## config.mk

```make
export PLATFORM = asap7
export DESIGN_NAME = player_input
export DESIGN_NICKNAME = d
export VERILOG_FILES = /design/src/rtl/player_input.sv
export SDC_FILE = /design/constraint.sdc
export NUM_CORES = 1
export LEC_CHECK = 0
export BUFFER_PORTS_ARGS = -buffer_cell BUFx2_ASAP7_75t_R
export CAP_MARGIN = 15
export CELL_PAD_IN_SITES_DETAIL_PLACEMENT = 0
export CELL_PAD_IN_SITES_GLOBAL_PLACEMENT = 1
export CORE_MARGIN = 2
export CORE_UTILIZATION = 46
export CORNER = TC
export DETAILED_ROUTE_END_ITERATION = 10
export GPL_TIMING_DRIVEN = 0
export PLACE_DENSITY_LB_ADDON = 0.05
export SYNTH_ARGS = -nofsm -noshare
export SYNTH_HDL_FRONTEND = slang
export SYNTH_HIERARCHICAL = 1
export SYNTH_MINIMUM_KEEP_SIZE = 0
export SYNTH_SLANG_ARGS = --single-unit
```

## constraint.sdc

```tcl
# times in ps, capacitances in fF
create_clock -name clk -period 250 [get_ports clk]
set_input_delay 0 -clock clk [delete_from_list [all_inputs] [get_ports clk]]
set_output_delay 0 -clock clk [all_outputs]
set_load 2 [all_outputs]
```

## src/rtl/player_input.sv

```systemverilog
// Tug-of-war key conditioner: two active-low keys in, one-cycle
// L / R / tie move pulses out, gated by the game-active enable.
module player_input_chan #(
  parameter int DEBOUNCE_CYCLES = 4
) (
  input  logic clk,
  input  logic reset,
  input  logic key_n,
  output logic acc
);
  localparam int CW = $clog2(DEBOUNCE_CYCLES + 1);
  localparam logic [CW-1:0] ONE  = CW'(1);
  localparam logic [CW-1:0] LAST = CW'(DEBOUNCE_CYCLES);
  localparam bit ONE_SHOT = (DEBOUNCE_CYCLES == 1);

  typedef enum logic [1:0] {
    IDLE,
    ARMING,
    HELD,
    RELEASING
  } state_t;

  state_t state, state_n;
  logic [CW-1:0] cnt, cnt_n, cnt_inc;
  logic sync1, s2;

  always_ff @(posedge clk) begin
    if (reset) begin
      sync1 <= 1'b0;
      s2    <= 1'b0;
    end else begin
      sync1 <= ~key_n;
      s2    <= sync1;
    end
  end

  always_ff @(posedge clk) begin
    if (reset) begin
      state <= IDLE;
      cnt   <= '0;
    end else begin
      state <= state_n;
      cnt   <= cnt_n;
    end
  end

  assign cnt_inc = cnt + ONE;

  always_comb begin
    state_n = state;
    cnt_n   = cnt;
    acc     = 1'b0;
    unique case (state)
      IDLE: begin
        if (s2) begin
          if (ONE_SHOT) begin
            state_n = HELD;
            cnt_n   = '0;
            acc     = 1'b1;
          end else begin
            state_n = ARMING;
            cnt_n   = ONE;
          end
        end else begin
          cnt_n = '0;
        end
      end
      ARMING: begin
        if (!s2) begin
          state_n = IDLE;
          cnt_n   = '0;
        end else if (cnt_inc == LAST) begin
          state_n = HELD;
          cnt_n   = '0;
          acc     = 1'b1;
        end else begin
          cnt_n = cnt_inc;
        end
      end
      HELD: begin
        if (!s2) begin
          if (ONE_SHOT) begin
            state_n = IDLE;
            cnt_n   = '0;
          end else begin
            state_n = RELEASING;
            cnt_n   = ONE;
          end
        end
      end
      RELEASING: begin
        // a pressed sample during release is bounce, not a new press
        if (s2) begin
          state_n = HELD;
          cnt_n   = '0;
        end else if (cnt_inc == LAST) begin
          state_n = IDLE;
          cnt_n   = '0;
        end else begin
          cnt_n = cnt_inc;
        end
      end
    endcase
  end
endmodule

module player_input #(
  parameter int DEBOUNCE_CYCLES = 4
) (
  input  logic clk,
  input  logic reset,
  input  logic key_l_n,
  input  logic key_r_n,
  input  logic enable,
  output logic L,
  output logic R,
  output logic tie
);
  logic acc_l, acc_r;

  player_input_chan #(
    .DEBOUNCE_CYCLES(DEBOUNCE_CYCLES)
  ) u_chan_l (
    .clk  (clk),
    .reset(reset),
    .key_n(key_l_n),
    .acc  (acc_l)
  );

  player_input_chan #(
    .DEBOUNCE_CYCLES(DEBOUNCE_CYCLES)
  ) u_chan_r (
    .clk  (clk),
    .reset(reset),
    .key_n(key_r_n),
    .acc  (acc_r)
  );

  always_ff @(posedge clk) begin
    if (reset) begin
      L   <= 1'b0;
      R   <= 1'b0;
      tie <= 1'b0;
    end else begin
      L   <= enable & acc_l & ~acc_r;
      R   <= enable & acc_r & ~acc_l;
      tie <= enable & acc_l & acc_r;
    end
  end
endmodule

```

==> results of run 1 <==
-- worst max-delay path by stage --
stage,to,depth (start not counted)
2_1_floorplan,R$_SDFF_PP0_,4
3_3_place_gp,tie$_SDFF_PP0_,4
3_5_place_dp,L$_SDFF_PP0_,4
4_1_cts,R$_SDFF_PP0_,6
5_1_grt,R$_SDFF_PP0_,5
6_report,R$_SDFF_PP0_,6
-- state kept, by name, summed over array words and instances (netlist names) --
register and cells:
u_chan_l/sync1 1, u_chan_l/s2 1, R 1, u_chan_r/s2 1, L 1, tie 1, u_chan_r/cnt 3, u_chan_l/state 2
u_chan_l/cnt 3, u_chan_r/sync1 1, u_chan_r/state 2
-- cell type report --
| class | count | area share |
|---|---|---|
| flip-flops and latches | 17 | 0.347 |
| inverters | 16 | 0.0582 |
| plain buffers | 2 | 0.0204 |
| well taps | 34 | 0.0694 |
| multi-input cells | 47 | 0.384 |
| clock buffers | 4 | 0.0296 |
| repair buffers | 18 | 0.0918 |
-- kinds of logic after synthesis --
logic type / Yosys count / synth area share
AO/OA/AOI/OAI: 18 / 0.214
XOR/XNOR: 2 / 0.0277
buffers and inverters: 18 / 0.0971
flip-flops: 17 / 0.429
AND/OR/NAND/NOR: 27 / 0.232
-- synth_stat cells (all sizes together), types with 3 or more instances --
cell    instances
INV            16
NAND2           4
AND4            3
NOR2            6
DFFHQN         17
OR4             4
AND3            8
AOI211          4
OA211           4
-- metrics by stage --
step	util	instance area, um^2	std cells	hold WS (ps)	total power (uW)
finish	0.633	14.3	138	3.30	148
global route	0.633	14.3	138	1.71	152
CTS	0.633	14.3	138	2.83	149
detailed placement	0.579	13.1	123	11.8	94.0
global placement	0.579	13.1	123	11.6	93.9
floorplan	-	11.6	82	-4.50	91.1
-- per-layer routing --
layer  up-vias  wire length, um  part of all wire
M4           2               17             0.096
M2         389               79              0.45
M6           0                0                 0
M3          24               78              0.44
M7           -                0                 0
M5           0                1            0.0056
M1         327                -                 -
-- power by group through the flow --
stage                     logic (uW)  clock network, uW  registers, uW
after floorplan                 5.00                  0           86.1
after global placement          7.63                  0           86.3
after detailed placement        7.72                  0           86.3
after CTS                       10.3               55.9           82.8
after global routing            10.8               58.7           82.9
final                           10.3               55.4           82.8
-- worst min-delay path: stages --
cell and delay [ps]:
BUFx2 15, BUFx2 17, BUFx2 18, AND4x2 16
==> run_results.csv, run 1 <==
group,metric,value,unit
status,outcome,"finished, final reports clean",
timing,layout_setup_ws,21.1,ps
clock_network,clockRootBuffer,"BUFx2",
grt,use_m2,0.0674,
critical_path,path_buf_inv,2,
route,route.detailed.drc,0,
route,num_vias,742,
clock_network,clk_pin_slew,31,ps
clock_network,cts_buffer_depth,2,
grt,grt_pass1_vias,703,
timing,fin_skew,3.45,ps
grt,m3_usage,0.0511,
grt,m4_usage,0.0185,
power,powerDensity,10400,nW/um^2
cells_and_area,area_growth_syn_to_layout,23.6,%
cells_and_area,final_layout_size_suffix_gt1_frac,0.481,
floorplan,ios,8,
clock_network,cts_tree,"built",
floorplan,start_util,0.513,
timing,finalHoldViolCount,0,
synth,syn_inst,82,
critical_path,crit_path_frequent_cell,"AND3x1",
critical_path,crit_fanout,5,
timing,max_freq,4370,MHz
synth,synthArstFlopShare,0,
critical_path,cp_top_family,"simple AND/OR/NAND/NOR gates",
critical_path,worstReg2RegStart,"u_chan_l/cnt[0]$_SDFFE_PP0P_",
min_path,min_path_cells,4,
synth,synth_seq_area_share,0.429,
min_path,hp-class,"input pin to flop",
cells_and_area,final.fill_count,123,
flow_run,maxCapViolCount,0,
critical_path,cp_slowest_cell,"DFFHQNx1",
placed_design,post-place-ws,35.9,ps
grt,grt_max_degree,11,
cells_and_area,final_common_cell,"BUFx2",
critical_path,worst_setup_path_start_kind,"flop",
timing,max_slew.worst_pin.slew,68.2,ps
power,p_leak,0.0125,uW
power,power.share.sequential,0.558,
clock_network,cts_setup_buffers,0,
route,viasPerCell,5.38,
timing,tns,0,ps
timing,slew-limit-headroom,0.787,
timing,rsz0062_at_grt,"no",
critical_path,rr_endpoint,"R$_SDFF_PP0_",
power,power.internal,116,uW
synth,synth.largest_area_cell,"DFFHQNx1",
cells_and_area,layout_common_cells,"BUFx2, DFFHQNx1, INVx1",
floorplan,rows,17,
grt,globalRouteOverflowTotal,0,
floorplan,die_h,9.01,um
power,switching_share,0.221,
synth,avgSynthCellArea,0.141,um^2
grt,grt_pass1_wl,305,um
clock_network,cts_buffers,3,
timing,min_period,229,ps
critical_path,cp.required,285,ps
placed_design,gp_congestion,0.503,
synth,synth_ff_type,"DFFHQNx1",
route,postRouteAntennaNets,0,
floorplan,die_x,9.01,um
timing,setup_violations,0,
synth,ys_seq_elements,17,
power,switching_power,32.8,uW
floorplan,design.die.area,81.2,um^2
grt,gr-max-usage-layer,"M2",
cells_and_area,final_nets,110,
clock_network,ctsResizeCount,0,
synth,yosysUniqueCellTypes,20,
timing,fin_crit_sh,0.915,
critical_path,critPathCaptureType,"flop",
power,ir_worst_vdd,4360,uV
min_path,hold_end,"L$_SDFF_PP0_",
critical_path,crit_path_max_incr_delay,79,ps
cells_and_area,antennaDiodeCount,0,
cells_and_area,seqCellArea,4.96,um^2
timing,slew_violations,0,
route,first_iter_violations,17,
min_path,hold_start,"enable",
power,clock_power_share,0.373,
critical_path,crit_chain,"NOR2x2, AND3x1, AND3x1, INVx1, AND4x2, BUFx2",
grt,grt_use_total,0.0294,
placed_design,hpwlAfterDp,132,um
clock_network,hold_buffers,11,
route,wl,177,um
placed_design,port_buffers,7,
clock_network,cts_max_level,1,
synth,synthTopCellsByArea,"DFFHQNx1, AND3x1, AOI211x1, AO31x2, OA211x2",
cells_and_area,multi_input_area,5.48,um^2
synth,synth_top_area_frac,0.429,
critical_path,path_class,"flop to flop",
synth,synth.net_count,87,
critical_path,r2r_cells,6,
power,pwr-share-comb,0.069,
floorplan,core_area,22.6,um^2
critical_path,crit_path_start,"u_chan_l/cnt[0]$_SDFFE_PP0P_",
synth,yosys_warnings,34,
clock_network,clk-insertion-delay-late,45,ps
route,dr.pass1.iters,2,
critical_path,critPathArrivalTime,263,ps
synth,syn_area,11.6,um^2
critical_path,reg2reg_slack,21,ps
route,wl_per_cell,1.28,um
clock_network,cts.sinks,17,
Power figures use the tool's default switching activity.
==> run 2: changes to the inputs <==
==> constraint.sdc (replaced) <==
# times in ps, capacitances in fF
create_clock -name clk -period 250 [get_ports clk]
set_input_delay 12.5 -clock clk [delete_from_list [all_inputs] [get_ports clk]]
set_output_delay 12.5 -clock clk [all_outputs]
set_load 2 [all_outputs]
==> run 2 against run 1 <==
Clock-buffer cell count is the same; register-to-register slack gained 16 ps; utilization shrank 0.65 points; via count shrank 0.13%; highest routed layer unchanged; first-iteration DRC count grew 76%; critical endpoint is now tie$_SDFF_PP0_; clock skew is essentially flat; power shrank 0.21%; sequential power is essentially flat; routed wire length shrank 1.1%.
==> run_results.csv, run 2 (same netlist as run 1, synthesis figures left out) <==
group,metric,value,unit
status,outcome,"finished, final reports clean",
critical_path,worst_setup_path_start_kind,"flop",
power,p_leak,0.0123,uW
timing,tns,0,ps
cells_and_area,final_nets,108,
timing,fin_crit_sh,0.853,
route,viasPerCell,5.45,
critical_path,cp_slowest_cell,"DFFHQNx1",
cells_and_area,fin_cells,136,
critical_path,critPathCaptureType,"flop",
route,num_vias,741,
route,dr.pass1.iters,2,
power,ir_worst_vdd,4360,uV
route,first_iter_violations,30,
cells_and_area,layout_common_cells,"BUFx2, DFFHQNx1, INVx1",
clock_network,cts_setup_buffers,0,
timing,slew-limit-headroom,0.787,
clock_network,hold_buffers,9,
route,wl_m3,77,um
floorplan,start_util,0.513,
timing,slew_violations,0,
clock_network,clk-insertion-delay-late,45,ps
cells_and_area,final_layout_size_suffix_gt1_frac,0.471,
clock_network,cts_tree,"built",
placed_design,placed_cell_area,13.1,um^2
grt,grt_use_total,0.0292,
floorplan,die_x,9.01,um
route,m4_length,17,um
critical_path,reg2reg_slack,37,ps
route,postRouteAntennaNets,0,
power,power.share.sequential,0.559,
cells_and_area,antennaDiodeCount,0,
min_path,hold_start,"reset",
power,pwr-share-comb,0.068,
critical_path,path_class,"flop to flop",
timing,rsz0062_at_grt,"no",
power,clock_power_share,0.374,
clock_network,cts_buffers,3,
critical_path,crit_path_frequent_cell,"AND3x1",
cells_and_area,area_growth_syn_to_layout,22.3,%
cells_and_area,reg_top3,"u_chan_l/cnt: 3 flops, u_chan_r/cnt: 3 flops",
clock_network,clk_pin_slew,32,ps
route,wl_m2,78,um
floorplan,ios,8,
placed_design,post-place-ws,35.9,ps
cells_and_area,final_util,0.627,
clock_network,ctsResizeCount,0,
critical_path,worstReg2RegStart,"u_chan_r/cnt[0]$_SDFFE_PP0P_",
critical_path,crit_path_start,"u_chan_r/cnt[0]$_SDFFE_PP0P_",
grt,grt_max_degree,12,
placed_design,gp_congestion,0.503,
clock_network,cts_buffer_depth,2,
placed_design,dp.cells,123,
placed_design,hpwlAfterDp,132,um
cells_and_area,final_common_cell,"BUFx2",
clock_network,cts_max_level,1,
grt,grt_pass1_wl,303,um
timing,min_period,213,ps
timing,layout_setup_ws,36.8,ps
critical_path,crit_fanout,5,
power,switching_share,0.221,
floorplan,design.die.area,81.2,um^2
critical_path,crit_path_max_incr_delay,76,ps
min_path,hp-class,"input pin to flop",
timing,max_freq,4690,MHz
power,powerDensity,10500,nW/um^2
flow_run,maxCapViolCount,0,
critical_path,critPathArrivalTime,246,ps
clock_network,cts.sinks,17,
floorplan,core_area,22.6,um^2
route,wl_per_cell,1.29,um
power,power.internal,115,uW
clock_network,clockRootBuffer,"BUFx2",
timing,fin_skew,3.46,ps
critical_path,crit_chain,"NOR2x2, AND3x1, AND3x1, AND4x2",
grt,grt_pass1_vias,690,
route,wl,175,um
route,top_layer_used,"M5",
floorplan,rows,17,
cells_and_area,postLayoutCellArea,14.1,um^2
placed_design,port_buffers,7,
timing,max_slew.worst_pin.slew,68.2,ps
timing,finalHoldViolCount,0,
timing,setup_violations,0,
grt,globalRouteOverflowTotal,0,
floorplan,die_h,9.01,um
critical_path,cp.required,283,ps
power,switching_power,32.7,uW
route,route.detailed.drc,0,
-- run 2: cell count changes in the layout (fill, tap and decap cells not counted), sizes merged --
cell,change
BUF,-2
-- run 2: power by group through the flow --
| stage | Sequential [uW] | Clock [uW] | Combinational (uW) |
|---|---|---|---|
| 2_1_floorplan | 86.1 | 0 | 5.00 |
| 3_3_place_gp | 86.3 | 0 | 7.63 |
| 3_5_place_dp | 86.3 | 0 | 7.72 |
| 4_1_cts | 82.8 | 55.9 | 10.0 |
| 5_1_grt | 82.9 | 58.7 | 10.5 |
| 6_report | 82.8 | 55.4 | 10.0 |
-- run 2: path summary, 6_finish.rpt --
kind	to	depth (start not counted)
max	tie$_SDFF_PP0_	4
min	u_chan_r/cnt[1]$_SDFFE_PP0P_	3
min reg2reg	u_chan_r/s2$_SDFF_PP0_	1
max reg2reg	tie$_SDFF_PP0_	4
-- run 2: metal layers --
metal | vias to the layer above | GRT usage
M6 | 0 | 0
M4 | 2 | 0.0185
M7 | - | 0
M5 | 0 | 0.00779
M3 | 26 | 0.0499
M1 | 323 | -
M2 | 390 | 0.0678
-- run 2: per-stage QoR --
step / power [uW] / hold WS (ps)
2_1_floorplan: 91.1 / 8.00
3_3_place_gp: 93.9 / 24.1
3_5_place_dp: 94.0 / 24.3
4_1_cts: 149 / 10.2
5_1_grt: 152 / 8.48
6_report: 148 / 9.31
-- run 2: cell type report --
cell class | instances | area, um^2
Timing Repair Buffer | 16 | 1.17
Fill cell | 120 | 8.41
Sequential cell | 17 | 4.96
Tap cell | 34 | 0.991
Inverter | 16 | 0.831
Multi-Input combinational cell | 47 | 5.48
Clock buffer | 4 | 0.423
Buffer | 2 | 0.292
-- run 2: worst max-delay path: cells and delay by family (launching register included) --
kind          cells  cell delay (ps)
simple gates      4              124
flops             1               76
==> run 3: changes to the inputs <==
Settings changed: ABC_AREA set to 1, CAP_MARGIN 15 to 20, CORE_UTILIZATION 46 to 47, GPL_TIMING_DRIVEN 0 to unset.
==> run 3 against run 2 <==
Global-route usage shrank 0.14 points; register-to-register slack gained 11 ps; cell count grew 13%; non-clock buffer count decreased by 1; worst setup slack improved by 11 ps; highest routed layer unchanged.
==> run_results.csv, run 3 <==
group,metric,value,unit
route,dr.pass1.iters,2,
clock_network,cts_buffer_depth,2,
clock_network,cts_tree,"built",
route,postRouteAntennaNets,0,
clock_network,clockRootBuffer,"BUFx2",
cells_and_area,final_layout_size_suffix_gt1_frac,0.365,
critical_path,r2r_cells,6,
min_path,min_path_cells,4,
timing,worst_hold_slack,3.03,ps
min_path,hold_end,"R$_SDFF_PP0_",
timing,setup_violations,0,
critical_path,worstReg2RegStart,"u_chan_l/cnt[0]$_SDFFE_PP0P_",
clock_network,ctsResizeCount,0,
floorplan,die_h,9.43,um
floorplan,start_util,0.505,
min_path,hold_start,"enable",
route,num_vias,765,
synth,avgSynthCellArea,0.139,um^2
critical_path,path_class,"flop to flop",
grt,grt_pass1_vias,752,
grt,grt_max_degree,10,
synth,synth.net_count,105,
synth,synth_top_area_frac,0.358,
clock_network,clk-insertion-delay-late,45,ps
status,outcome,"finished, final reports clean",
grt,grt_pass1_wl,314,um
cells_and_area,final.fill_count,153,
timing,fin_skew,3.24,ps
synth,yosysUniqueCellTypes,21,
route,wl,177,um
critical_path,rr_endpoint,"R$_SDFF_PP0_",
synth,synthTopCellsByArea,"DFFHQNx1, NOR2x1, NAND2x1, NOR2x2, BUFx6f",
cells_and_area,reg_top3,"u_chan_l/cnt: 3 flops, u_chan_r/cnt: 3 flops",
placed_design,gp_congestion,0.490,
critical_path,worst_setup_path_start_kind,"flop",
grt,globalRouteOverflowTotal,0,
synth,synthArstFlopShare,0,
synth,syn_inst,100,
route,viasPerCell,5.00,
synth,ys_seq_elements,17,
power,powerDensity,8640,nW/um^2
timing,slew-limit-headroom,0.748,
route,wl_per_cell,1.16,um
synth,synth.most_common_cell,"DFFHQNx1",
timing,fin_crit_sh,0.807,
timing,min_period,202,ps
grt,grt_use_total,0.0278,
flow_run,maxCapViolCount,0,
synth,synth_seq_area_share,0.358,
timing,finalHoldViolCount,0,
clock_network,cts_buffers,3,
clock_network,hold_buffers,8,
synth,synth.largest_area_cell,"DFFHQNx1",
floorplan,core_area,27.4,um^2
synth,synth_ff_type,"DFFHQNx1",
cells_and_area,area_growth_syn_to_layout,13.8,%
floorplan,design.die.area,88.9,um^2
timing,max_slew.worst_pin.slew,80.6,ps
cells_and_area,final_nets,121,
cells_and_area,antennaDiodeCount,0,
synth,yosys_warnings,34,
critical_path,crit_fanout,4,
floorplan,rows,19,
synth,synth.top_cells.by_count,"DFFHQNx1, NOR2x1, INVx1",
timing,max_freq,4950,MHz
synth,syn_area,13.9,um^2
timing,tns,0,ps
power,p_leak,0.0130,uW
critical_path,cp.required,285,ps
clock_network,cts_max_level,1,
critical_path,critPathArrivalTime,237,ps
route,first_iter_violations,27,
placed_design,hpwlAfterDp,137,um
floorplan,ios,8,
power,ir_worst_vdd,3420,uV
timing,rsz0062_at_grt,"no",
floorplan,die_x,9.43,um
critical_path,critPathCaptureType,"flop",
cells_and_area,final_common_cell,"BUFx2",
route,route.detailed.drc,0,
placed_design,port_buffers,7,
timing,slew_violations,0,
clock_network,cts.sinks,17,
clock_network,cts_setup_buffers,0,
min_path,hp-class,"input pin to flop",
cells_and_area,layout_common_cells,"BUFx2, DFFHQNx1, NOR2x1",
clock_network,clk_pin_slew,31,ps
critical_path,reg2reg_slack,48,ps
[run 3: cell types whose count changed in the layout (fill, tap and decap cells not counted), moves of 3 or more]
| cell | delta |
|---|---|
| NOR2x1 | +11 |
| INVx1 | +3 |
| OAI21x1 | +4 |
| OA211x2 | -4 |
| NAND2x1 | +7 |
| AND3x1 | -8 |
| AND4x2 | -3 |
| OR4x2 | -4 |
| NOR2x2 | +4 |
[run 3: stage by stage]
step	setup WS (ps)	instance area, um^2	power (uW)	instances	utilization
2_1_floorplan	54.3	13.9	93.1	100	-
3_3_place_gp	47.9	14.9	95.1	141	0.543
3_5_place_dp	45.2	14.9	95.1	141	0.543
4_1_cts	47.7	15.8	137	153	0.575
5_1_grt	40.5	15.8	141	153	0.575
6_report	48.1	15.8	136	153	0.575
[run 3: worst max-delay path: stages (launching register included)]
cell      delay, ps
DFFHQNx1         76
NOR2x2           32
NAND3x2          24
NOR3x1           21
INVx1            16
NAND2x1          11
NOR2x1           10
[run 3: layout make-up]
class	instances	area (um^2)	area share
multi-input combinational	61	7.38	0.468
sequential	17	4.96	0.315
timing repair buffer	17	1.27	0.0805
tap	38	1.11	0.0703
inverter	16	0.758	0.0481
clock buffer	4	0.292	0.0185
[run 3: how the worst max path moves through the flow]
| stage | startpoint | to | slack, ps | depth (start not counted) |
|---|---|---|---|---|
| after global placement | u_chan_r/cnt[0]$_SDFFE_PP0P_ | L$_SDFF_PP0_ | 48 | 6 |
| after global routing | u_chan_r/cnt[0]$_SDFFE_PP0P_ | L$_SDFF_PP0_ | 41 | 6 |
| after detailed placement | u_chan_r/cnt[0]$_SDFFE_PP0P_ | L$_SDFF_PP0_ | 45 | 6 |
| after floorplan | u_chan_r/cnt[0]$_SDFFE_PP0P_ | L$_SDFF_PP0_ | 54 | 6 |
| after CTS | u_chan_r/cnt[0]$_SDFFE_PP0P_ | L$_SDFF_PP0_ | 48 | 6 |
| final | u_chan_l/cnt[0]$_SDFFE_PP0P_ | R$_SDFF_PP0_ | 48 | 6 |
[run 3: kinds of logic (layout without fill, tap and decap cells)]
logic type | after synthesis | after routing | share of synthesized area
compound gates | 14 | 14 | 0.128
xor+xnor | 2 | 2 | 0.0253
buf+inv | 22 | 37 | 0.109
flops | 17 | 17 | 0.358
simple gates | 45 | 45 | 0.379
[run 3: power by group]
part           switching (uW)  internal (uW)
clock                    26.2           16.3
sequential               1.96           81.1
combinational            5.69           4.93
total                    33.8            102
[run 3: routing by layer]
layer / wire length, um / share of wire / global-route usage / vias to the layer above
M7: 0 / 0 / 0 / -
M6: 0 / 0 / 0 / 0
M5: 5 / 0.028 / 0.0139 / 0
M4: 12 / 0.068 / 0.0152 / 5
M3: 75 / 0.42 / 0.0462 / 15
M2: 83 / 0.47 / 0.0619 / 414
M1: - / - / - / 331
